## src/rtl/mips_mem_pkg.sv

```systemverilog
// Shared encodings for the MIPS-like core's data-memory access path:
// request sizes, controller states and the alignment rule.
package mips_mem_pkg;

   localparam int DMEM_WORDS = 32;

   typedef enum logic [1:0] {
      SIZE_B = 2'b00,
      SIZE_H = 2'b01,
      SIZE_W = 2'b10
   } size_e;

   typedef enum logic [1:0] {
      S_IDLE = 2'b00,
      S_RD   = 2'b01,
      S_WR   = 2'b10,
      S_RESP = 2'b11
   } state_e;

   // Size code 11 behaves as a full word.
   function automatic logic size_is_word(input logic [1:0] size);
      return size[1];
   endfunction

   function automatic logic misaligned(input logic [1:0] size, input logic [1:0] off);
      return ((size == SIZE_H) && off[0]) || (size_is_word(size) && (off != 2'b00));
   endfunction

endpackage

```

## src/rtl/mem_access_ctrl_if.sv

```systemverilog
// CPU request/response and data-memory pin bundle for mem_access_ctrl.
// The controller uses the slave modport; the CPU/memory side uses master.
interface mem_access_ctrl_if #(
   parameter int ADDR_W = 5,
   parameter int DATA_W = 32
) ();
   logic              req_valid;
   logic              req_ready;
   logic              req_we;
   logic [1:0]        req_size;
   logic              req_signed;
   logic [31:0]       req_addr;
   logic [DATA_W-1:0] req_wdata;
   logic              resp_valid;
   logic [DATA_W-1:0] resp_rdata;
   logic              resp_err;
   logic              mem_we;
   logic [ADDR_W-1:0] mem_addr;
   logic [DATA_W-1:0] mem_wdata;
   logic [DATA_W-1:0] mem_rdata;

   modport slave (
      input  req_valid, req_we, req_size, req_signed, req_addr, req_wdata, mem_rdata,
      output req_ready, resp_valid, resp_rdata, resp_err, mem_we, mem_addr, mem_wdata
   );

   modport master (
      output req_valid, req_we, req_size, req_signed, req_addr, req_wdata, mem_rdata,
      input  req_ready, resp_valid, resp_rdata, resp_err, mem_we, mem_addr, mem_wdata
   );
endinterface

```

## src/rtl/mem_lane_fmt.sv

```systemverilog
// Little-endian lane handling: load extract/extend and sub-word store merge.
// Halfword lane uses off[1] only, so misaligned offsets are forced aligned.
module mem_lane_fmt
   import mips_mem_pkg::*;
(
   input  logic [31:0] word,
   input  logic [1:0]  off,
   input  logic [1:0]  size,
   input  logic        sign_ext,
   output logic [31:0] rdata,
   input  logic [31:0] old,
   input  logic [31:0] wdata,
   output logic [31:0] merged
);
   logic [4:0]  byte_sh_s;
   logic [4:0]  half_sh_s;
   logic [7:0]  byte_s;
   logic [15:0] half_s;

   assign byte_sh_s = {off, 3'b000};
   assign half_sh_s = {off[1], 4'b0000};
   assign byte_s    = 8'(word >> byte_sh_s);
   assign half_s    = 16'(word >> half_sh_s);

   // Load path: pick the lane and extend it.
   always_comb begin
      rdata = word;
      case (size)
         SIZE_B:  rdata = sign_ext ? {{24{byte_s[7]}}, byte_s} : {24'h000000, byte_s};
         SIZE_H:  rdata = sign_ext ? {{16{half_s[15]}}, half_s} : {16'h0000, half_s};
         default: rdata = word;
      endcase
   end

   // Store path: replace only the addressed lane of the old word.
   always_comb begin
      merged = wdata;
      case (size)
         SIZE_B:  merged = (old & ~(32'h0000_00FF << byte_sh_s)) |
                           ({24'h000000, wdata[7:0]} << byte_sh_s);
         SIZE_H:  merged = (old & ~(32'h0000_FFFF << half_sh_s)) |
                           ({16'h0000, wdata[15:0]} << half_sh_s);
         default: merged = wdata;
      endcase
   end
endmodule

```

## src/rtl/mem_access_ctrl.sv

```systemverilog
// Load/store initiator for the word-only data memory (sub-word stores via RMW).
// Optional build macro MEM_ALIGN_CHECK_EN: misaligned half/word requests return resp_err.
module mem_access_ctrl
   import mips_mem_pkg::*;
#(
   parameter int ADDR_W = 5,
   parameter int DATA_W = 32
) (
   input logic              clk,
   input logic              rst,
   mem_access_ctrl_if.slave bus
);
   state_e            state_r;
   state_e            state_nx_s;
   logic [1:0]        off_r;
   logic [1:0]        size_r;
   logic              we_r;
   logic              sgn_r;
   logic [DATA_W-1:0] wdata_r;
   logic              resp_valid_r;
   logic              resp_err_r;
   logic [DATA_W-1:0] resp_rdata_r;
   logic [ADDR_W-1:0] mem_addr_r;
   logic [DATA_W-1:0] mem_wdata_r;
   logic              accept_s;
   logic              misalign_s;
   logic [DATA_W-1:0] lane_rdata_s;
   logic [DATA_W-1:0] lane_merged_s;
   logic              unused_addr_s;

   assign accept_s      = (state_r == S_IDLE) && bus.req_valid;
   assign unused_addr_s = ^bus.req_addr[31:ADDR_W+2];

`ifdef MEM_ALIGN_CHECK_EN
   assign misalign_s = misaligned(bus.req_size, bus.req_addr[1:0]);
`else
   assign misalign_s = 1'b0;
`endif

   mem_lane_fmt u_lane (
      .word     (bus.mem_rdata),
      .off      (off_r),
      .size     (size_r),
      .sign_ext (sgn_r),
      .rdata    (lane_rdata_s),
      .old      (bus.mem_rdata),
      .wdata    (wdata_r),
      .merged   (lane_merged_s)
   );

   // Next-state selection; word stores skip the read phase.
   always_comb begin
      state_nx_s = state_r;
      case (state_r)
         S_IDLE: begin
            if (bus.req_valid) begin
               if (misalign_s) begin
                  state_nx_s = S_RESP;
               end else if (bus.req_we && size_is_word(bus.req_size)) begin
                  state_nx_s = S_WR;
               end else begin
                  state_nx_s = S_RD;
               end
            end else begin
               state_nx_s = S_IDLE;
            end
         end
         S_RD: begin
            if (we_r) begin
               state_nx_s = S_WR;
            end else begin
               state_nx_s = S_RESP;
            end
         end
         S_WR:    state_nx_s = S_RESP;
         S_RESP:  state_nx_s = S_IDLE;
         default: state_nx_s = S_IDLE;
      endcase
   end

   // State, request latches and registered outputs.
   always_ff @(posedge clk) begin
      if (rst) begin
         state_r      <= S_IDLE;
         off_r        <= 2'b00;
         size_r       <= 2'b00;
         we_r         <= 1'b0;
         sgn_r        <= 1'b0;
         wdata_r      <= '0;
         resp_valid_r <= 1'b0;
         resp_err_r   <= 1'b0;
         resp_rdata_r <= '0;
         mem_addr_r   <= '0;
         mem_wdata_r  <= '0;
      end else begin
         state_r      <= state_nx_s;
         resp_valid_r <= (state_nx_s == S_RESP);
         resp_err_r   <= accept_s && misalign_s;
         if (accept_s) begin
            off_r   <= bus.req_addr[1:0];
            size_r  <= bus.req_size;
            we_r    <= bus.req_we;
            sgn_r   <= bus.req_signed;
            wdata_r <= bus.req_wdata;
         end
         // Errored requests never touch memory, so the address pins keep their value.
         if (accept_s && !misalign_s) begin
            mem_addr_r <= bus.req_addr[ADDR_W+1:2];
         end
         if (accept_s && (state_nx_s == S_WR)) begin
            mem_wdata_r <= bus.req_wdata;
         end else if ((state_r == S_RD) && we_r) begin
            mem_wdata_r <= lane_merged_s;
         end
         if ((state_r == S_RD) && !we_r) begin
            resp_rdata_r <= lane_rdata_s;
         end
      end
   end

   assign bus.req_ready  = (state_r == S_IDLE);
   assign bus.resp_valid = resp_valid_r;
   assign bus.resp_err   = resp_err_r;
   assign bus.resp_rdata = resp_rdata_r;
   assign bus.mem_we     = (state_r == S_WR) && !rst;
   assign bus.mem_addr   = mem_addr_r;
   assign bus.mem_wdata  = mem_wdata_r;
endmodule

```

## src/flat_wrapper.sv

```systemverilog
// flat-port wrapper written by rule: the top's interface ports become plain ports
module mem_access_ctrl_flat import mips_mem_pkg::*;
#(
   parameter int ADDR_W = 5,
   parameter int DATA_W = 32
)
  (clk, rst, bus_req_valid, bus_req_we, bus_req_size, bus_req_signed, bus_req_addr, bus_req_wdata, bus_mem_rdata, bus_req_ready, bus_resp_valid, bus_resp_rdata, bus_resp_err, bus_mem_we, bus_mem_addr, bus_mem_wdata);
  mem_access_ctrl_if #(.ADDR_W(ADDR_W), .DATA_W(DATA_W)) bus_i ();
  input logic clk;
  input logic rst;
  input wire logic [$bits(bus_i.req_valid)-1:0] bus_req_valid;
  input wire logic [$bits(bus_i.req_we)-1:0] bus_req_we;
  input wire logic [$bits(bus_i.req_size)-1:0] bus_req_size;
  input wire logic [$bits(bus_i.req_signed)-1:0] bus_req_signed;
  input wire logic [$bits(bus_i.req_addr)-1:0] bus_req_addr;
  input wire logic [$bits(bus_i.req_wdata)-1:0] bus_req_wdata;
  input wire logic [$bits(bus_i.mem_rdata)-1:0] bus_mem_rdata;
  output wire logic [$bits(bus_i.req_ready)-1:0] bus_req_ready;
  output wire logic [$bits(bus_i.resp_valid)-1:0] bus_resp_valid;
  output wire logic [$bits(bus_i.resp_rdata)-1:0] bus_resp_rdata;
  output wire logic [$bits(bus_i.resp_err)-1:0] bus_resp_err;
  output wire logic [$bits(bus_i.mem_we)-1:0] bus_mem_we;
  output wire logic [$bits(bus_i.mem_addr)-1:0] bus_mem_addr;
  output wire logic [$bits(bus_i.mem_wdata)-1:0] bus_mem_wdata;
  assign bus_i.req_valid = bus_req_valid;
  assign bus_i.req_we = bus_req_we;
  assign bus_i.req_size = bus_req_size;
  assign bus_i.req_signed = bus_req_signed;
  assign bus_i.req_addr = bus_req_addr;
  assign bus_i.req_wdata = bus_req_wdata;
  assign bus_i.mem_rdata = bus_mem_rdata;
  assign bus_req_ready = bus_i.req_ready;
  assign bus_resp_valid = bus_i.resp_valid;
  assign bus_resp_rdata = bus_i.resp_rdata;
  assign bus_resp_err = bus_i.resp_err;
  assign bus_mem_we = bus_i.mem_we;
  assign bus_mem_addr = bus_i.mem_addr;
  assign bus_mem_wdata = bus_i.mem_wdata;
  mem_access_ctrl #(.ADDR_W(ADDR_W), .DATA_W(DATA_W)) u_core (.clk(clk), .rst(rst), .bus(bus_i));
endmodule
```

## config.mk

```make
export PLATFORM = ihp-sg13g2
export DESIGN_NAME = mem_access_ctrl_flat
export DESIGN_NICKNAME = d
export VERILOG_FILES = /design/src/rtl/mips_mem_pkg.sv /design/src/rtl/mem_access_ctrl_if.sv /design/src/rtl/mem_lane_fmt.sv /design/src/rtl/mem_access_ctrl.sv /design/src/flat_wrapper.sv
export SDC_FILE = /design/constraint.sdc
export NUM_CORES = 1
export LEC_CHECK = 0
export BUFFER_PORTS_ARGS = -buffer_cell sg13g2_buf_4
export CORE_ASPECT_RATIO = 2
export CORE_MARGIN = 20
export CORE_UTILIZATION = 57
export DETAILED_ROUTE_END_ITERATION = 10
export PLACE_DENSITY = 0.86
export SYNTH_ARGS = -nofsm -noshare
export SYNTH_HDL_FRONTEND = slang
export SYNTH_HIERARCHICAL = 1
export SYNTH_SLANG_ARGS = --single-unit
```

## constraint.sdc

```tcl
create_clock -name clk -period 2.7 [get_ports clk]
set_input_delay 0.405 -clock clk [delete_from_list [all_inputs] [get_ports clk]]
set_output_delay 0.405 -clock clk [all_outputs]
set_load 0.01 [all_outputs]
```

==> results.md, run 1 <==
- Outcome: finished, violations left
- Violations in the final reports: max-fanout violations
- Clock Sinks: 110
- Count of cell types in the netlist: 31
- Hold Buf Count CTS: 0
- Die W: 140 um
- Fmax: 0.606 GHz
- Avg WL per Cell: 26.6 um
- Pre-CTS WS: 1.09 ns
- Final TNS setup: 0 ns
- Drt via density: 5.96
- Leak: 371 nW
- Vias in the first global route: 5999
- Final worst hold slack: 0.257 ns
- Mapped cell area: 11300 sq um
- Simple-gate share of the synthesized area: 20.4%
- Synth top area share: 47.7%
- # DRC: 0
- Worst slew pin tran: 0.439 ns
- Iter 0 DRT Violations: 541
- Share of cells above drive strength 1: 18.1%
- Min-delay worst type: input pin to flip-flop
- Pwr per Cell Area: 310 nW/um^2
- Clock Latency Late Sink: 0.30 ns
- Synth Area per Inst: 15.2 sq um
- TritonRoute pass-1 iters: 5
- CTS H-tree lvls: 4
- Mux cell area share after synthesis: 5.78%
- Yosys warns: 5
- Num rows: 51
- GRT overflow: 0
- Detail Placement HPWL: 22.7 mm
- Starting Density: 59.0%
- Seq/Total Area, Yosys: 47.7%
- Slew margin rel.: 82.5%
- Inst Count DP: 1019
- # diodes: 0
- Largest family of logic cells by synthesized area: simple AND/OR/NAND/NOR gates
- Die area: 33400 sq um
- Post-DRT Antenna Nets: 0
- Startpoint types: flip-flop
- Post-Synthesis Cells: 744
- Routability cong.: 0.553
- Seq pwr share: 53.3%
- XOR/XNOR Fraction of Synth Area: 0.128%
- Clk buf depth: 2
- Overall power: 4.64 mW
- Hold Violations, Final: 0
- CTS Root Cell: buf_8
- Switching power: 983 uW
- Compound-cell area share of the yosys netlist: 18.8%
- Worst EP required: 2.86 ns
- Setup Viol. Count Final: 0
- Area delta synth->final: 32.5%
- Max-Cap Viols: 0
- Crit Path Category: flip-flop to flip-flop
- Flops & latches, synth: 110
- Synth top area cells: dfrbpq_1 (48%), nand2_1 (16%), a21oi_1 (8.0%), mux2_1 (5.8%), a22oi_1 (4.4%)
- Comb pwr share: 17.6%
- Fill cells: 826
- Largest net degree at the start of global routing: 17
- Setup Buffers After CTS: 0
- TAP cells: 0
- Final slew viol count: 0
- Routed vias: 6190
- I/O pins: 176
- CTS tree: built
- Worst-path clk slew: 0.03 ns
- Clock power share: 29.1%
- PnR worst setup slack: 1.05 ns
- Non-Filler Instances: 1038
- Commonest non-fill, non-tap cells in the layout: nand2_1 (247), buf_4 (149), dfrbpq_1 (110), tiehi (110), a21oi_1 (100)
- Layout Nets: 1141
- Drt total wl: 27.6 mm
- Peak supply drop: 3510 uV
- Area of the core: 19200 sq um
- Final Skew: 0.00992 ns
- Final min period: 1.65 ns
- Worst EP arrival: 1.81 ns
- Num CTS Buffers: 17
- Most common cell after layout, fill and taps aside: nand2_1
- CTS resizes: 0
- Period utilisation layout: 61.2%
- Post-synth top area cell: dfrbpq_1
- First-pass GRT wire length: 41.9 mm
- Type of destination of the critical path: flip-flop
- Total GRT Usage: 11.4%
- Switching portion of total power: 21.2%
- Port buffer count: 149
- Max-fanout violation count: 1
- Die Ht: 239 um
- Worst Path Max Fanout: 8
- Internal power: 3.66 mW
- RSZ-0062 raised after global routing: no
- Antenna violations before repair: 0
[cell type report]
| type | count | area (sq um) | area share (%) |
|---|---|---|---|
| sequential | 110 | 5390 | 36.0 |
| multi-input combinational | 536 | 5100 | 34.1 |
| timing repair buffer | 229 | 2750 | 18.3 |
| tie | 111 | 806 | 5.38 |
| clock buffer | 17 | 749 | 5.00 |
| inverter | 33 | 180 | 1.20 |
| clock inverter | 2 | 10.9 | 0.0727 |
[cells in the mapped netlist]
master	instances
nand2_1	247
dfrbpq_1	110
a21oi_1	100
a22oi_1	46
buf_1	45
mux2_1	36
inv_1	33
a221oi_1	32
nor2b_1	14
a21oi_2	12
buf_2	10
nand3_1	10
nand2b_1	9
o21ai_1	8
buf_8	6
and2_1	3
nor2_1	3
nor2_2	3
nand2_2	2
nor3_1	2
nor3_2	2
or2_1	2
a21o_1	1
buf_16	1
buf_4	1
nand2b_2	1
nand3b_1	1
nor2b_2	1
tiehi	1
tielo	1
xnor2_1	1
[kinds of logic (layout without fill, tap and decap cells)]
logic type	after synthesis	in the layout
compound gates	199	199
simple gates	300	300
xor+xnor	1	1
other cells	2	111
flops	110	110
buf+inv	96	281
mux	36	36
[power groups by stage]
stage,Clock [mW],Sequential (mW),Combinational [mW]
2_1_floorplan,0,2.49,0.469
3_3_place_gp,0,2.49,0.784
3_5_place_dp,0,2.50,0.800
4_1_cts,1.37,2.48,0.809
5_1_grt,1.42,2.49,0.891
6_report,1.35,2.48,0.814
[worst max-delay path: stages (launching register included)]
cell and delay, ns:
dfrbpq_1 0.25, buf_1 0.17, buf_1 0.22, buf_1 0.21
buf_1 0.20, buf_1 0.17, nand2_1 0.07, nand2_1 0.05
nand2_1 0.08, a21oi_1 0.09
[flip-flops by register name, summed over array words and instances, names as in the netlist, 2 cells and up]
register	count
u_core/size_r	2
u_core/wdata_r	32
u_core/bus.mem_wdata	32
u_core/bus.resp_rdata	32
u_core/bus.mem_addr	5
u_core/off_r	2
u_core/state_r	2
[path summary, 6_finish.rpt]
check	startpoint	endpoint	slack, ns	cells after the start
setup / recovery	u_core/size_r[1]	u_core/bus.resp_rdata[24]	1.05	9
setup reg to reg	u_core/size_r[1]	u_core/bus.resp_rdata[24]	1.05	9
hold reg to reg	u_core/bus.resp_rdata[20]	u_core/bus.resp_rdata[20]	0.30	2
hold / removal	rst	u_core/wdata_r[15]	0.26	2
[routing by layer]
metal	part of all wire, %	routed length (um)	global-route usage [%]
Metal3	42	11600	16.5
Metal2	51	14200	30.4
Metal5	0.080	22	0
Metal4	6.7	1850	0.317
[metrics by stage]
stage / util (%) / area, sq um
global route: 78.2 / 15000
finish: 78.2 / 15000
detailed placement: 74.3 / 14200
floorplan: - / 12100
CTS: 78.2 / 15000
global placement: 74.3 / 14200
(Power assumes the default switching activity.)
==> run 2: changes to the inputs <==
--- a/config.mk
+++ b/config.mk
@@ -8,9 +8,9 @@
 export BUFFER_PORTS_ARGS = -buffer_cell sg13g2_buf_4
 export CORE_ASPECT_RATIO = 2
 export CORE_MARGIN = 20
-export CORE_UTILIZATION = 57
+export CORE_UTILIZATION = 54
 export DETAILED_ROUTE_END_ITERATION = 10
-export PLACE_DENSITY = 0.86
+export PLACE_DENSITY = 0.82
 export SYNTH_ARGS = -nofsm -noshare
 export SYNTH_HDL_FRONTEND = slang
 export SYNTH_HIERARCHICAL = 1
==> constraint.sdc (replaced) <==
create_clock -name clk -period 1.6 [get_ports clk]
set_input_delay 0.24 -clock clk [delete_from_list [all_inputs] [get_ports clk]]
set_output_delay 0.24 -clock clk [all_outputs]
set_load 0.01 [all_outputs]
==> results.md, run 2 (same netlist as run 1, synthesis figures left out) <==
- Vias in the first global route: 6113 (+1.9%)
- Min-delay worst type: input pin to flip-flop
- Internal power: 6.20 mW (+70%)
- Area of the core: 20400 sq um (+6.4%)
- Layout Nets: 1164 (+2.0%)
- CTS tree: built
- Max-fanout violation count: 1 (unchanged)
- Worst slew pin tran: 0.337 ns (-0.102 ns)
- Switching power: 1.68 mW (+71%)
- Violations in the final reports: max-fanout violations
- Max-Cap Viols: 0 (unchanged)
- TritonRoute pass-1 iters: 4 (-1)
- Startpoint types: flip-flop
- Crit Path Category: flip-flop to flip-flop
- Slew margin rel.: 86.5% (+4.1 points)
- Iter 0 DRT Violations: 493 (-8.9%)
- Type of destination of the critical path: flip-flop
- Detail Placement HPWL: 24.0 mm (+6.0%)
- Die area: 34800 sq um (+4.3%)
- Design area: 15200 sq um (+1.6%)
- GRT overflow: 0 (unchanged)
- TAP cells: 0 (unchanged)
- I/O pins: 176 (unchanged)
- Seq pwr share: 53.1% (-0.2 points)
- Comb pwr share: 18.0% (+0.4 points)
- Setup Viol. Count Final: 0 (unchanged)
- Final slew viol count: 0 (unchanged)
- Clk buf depth: 2 (unchanged)
- Routability cong.: 0.561 (+1.4%)
- Port buffer count: 149 (unchanged)
- Final worst hold slack: 0.109 ns (-0.148 ns)
- Clock Sinks: 110 (unchanged)
- Antenna violations before repair: 0 (unchanged)
- Routed vias: 6366 (+2.8%)
- Drt total wl: 29.0 mm (+5.1%)
- Period utilisation layout: 85.7% (+25 points)
- Commonest non-fill, non-tap cells in the layout: nand2_1 (247), buf_4 (151), dfrbpq_1 (110), tiehi (110), a21oi_1 (100)
- # diodes: 0 (unchanged)
- Worst EP arrival: 1.52 ns (-0.29 ns)
- Peak supply drop: 21500 uV (+510%)
- Placed inst area: 14500 sq um (+1.7%)
- Outcome: finished, violations left
- Fmax: 0.729 GHz (+20%)
- Share of cells above drive strength 1: 19.4% (+1.3 points)
- Most common cell after layout, fill and taps aside: nand2_1
- Worst Path Max Fanout: 8 (unchanged)
- Avg WL per Cell: 27.3 um (+2.8%)
- Worst-path clk slew: 0.03 ns (about the same)
- Worst EP required: 1.75 ns (-1.11 ns)
- Clock Latency Late Sink: 0.30 ns (about the same)
- Final Skew: 0.0106 ns (+0.000715 ns)
- Starting Density: 55.5% (-3.6 points)
- Area delta synth->final: 34.6%
- Hold Violations, Final: 0 (unchanged)
- Clock power share: 28.9% (-0.2 points)
- Final min period: 1.37 ns (-0.280 ns)
- Num CTS Buffers: 17 (unchanged)
- Final TNS setup: 0 ns (unchanged)
- Overall power: 7.88 mW (+70%)
- CTS H-tree lvls: 4 (unchanged)
- Largest net degree at the start of global routing: 17 (unchanged)
- Setup Buffers After CTS: 0 (unchanged)
- Pwr per Cell Area: 518 nW/um^2 (+67%)
- Switching portion of total power: 21.3% (+0.086 points)
- First-pass GRT wire length: 43.4 mm (+3.6%)
- Die Ht: 245 um (+2.3%)
- Num rows: 53 (+3.9%)
- Leak: 430 nW (+16%)
- Die W: 142 um (+2.0%)
- RSZ-0062 raised after global routing: no
- # DRC: 0 (unchanged)
- Drt via density: 6.00 (+0.61%)
- Total GRT Usage: 11.6% (+0.20 points)
- Util after Layout: 74.7% (-3.6 points)
- CTS Root Cell: buf_8
- Post-DRT Antenna Nets: 0 (unchanged)
[run 2: cell types whose count changed in the layout (fill, tap and decap cells not counted)]
cell	change
buf_2	+14
buf_1	+5
buf_4	+2
buf_8	+2
[run 2: cell type report]
cell class / count / area (sq um)
multi-input cells: 536 / 5100
inverters: 33 / 180
clock inverters: 2 / 10.9
tie cells: 111 / 806
fillers: 940 / 5160
flip-flops and latches: 110 / 5390
clock buffers: 17 / 749
repair buffers: 252 / 2980
[run 2: final timing paths]
check                                 start                        end  slack [ns]  depth (start not counted)
setup / recovery           u_core/size_r[1]   u_core/bus.mem_wdata[22]        0.23                          7
hold reg to reg   u_core/bus.resp_rdata[23]  u_core/bus.resp_rdata[23]        0.30                          2
setup reg to reg           u_core/size_r[1]   u_core/bus.mem_wdata[22]        0.23                          7
hold / removal                          rst   u_core/bus.mem_wdata[25]        0.11                          2
[run 2: routing by layer]
metal	vias to the layer above	share of wire (%)	wire, um	GRT usage (%)
Metal3	322	38	11100	14.9
Metal1	3155	-	-	-
Metal4	4	8.6	2500	1.49
Metal5	-	0.065	19	0
Metal2	2885	53	15300	32.1
[run 2: timing repair]
item / 4_1_cts / 5_1_grt
hold buffers: 0 / 0
endpoints found under the hold margin: 0 / 0
setup endpoints to repair: 0 / 1
resized for setup: 0 / 1
[run 2: power by group through the flow]
stage / logic (mW) / registers, mW / clock network, mW
after CTS: 1.40 / 4.18 / 2.31
after global placement: 1.37 / 4.21 / 0
after floorplan: 0.792 / 4.20 / 0
final: 1.42 / 4.19 / 2.28
after global routing: 1.55 / 4.20 / 2.40
after detailed placement: 1.40 / 4.22 / 0
[run 2: through the flow]
| stage | std cells | setup slack (ns) |
|---|---|---|
| floorplan | 853 | 0.487 |
| global placement | 1041 | 0.314 |
| detailed placement | 1042 | 0.170 |
| CTS | 1061 | 0.143 |
| global route | 1061 | 0.105 |
| finish | 1061 | 0.229 |
[run 2: critical path, cell delays in order, from the launching register on]
cell and delay, ns:
dfrbpq_1 0.30, buf_2 0.18, buf_2 0.13, buf_2 0.11, buf_2 0.16, mux2_1 0.13, nand2_1 0.07, a221oi_1 0.15
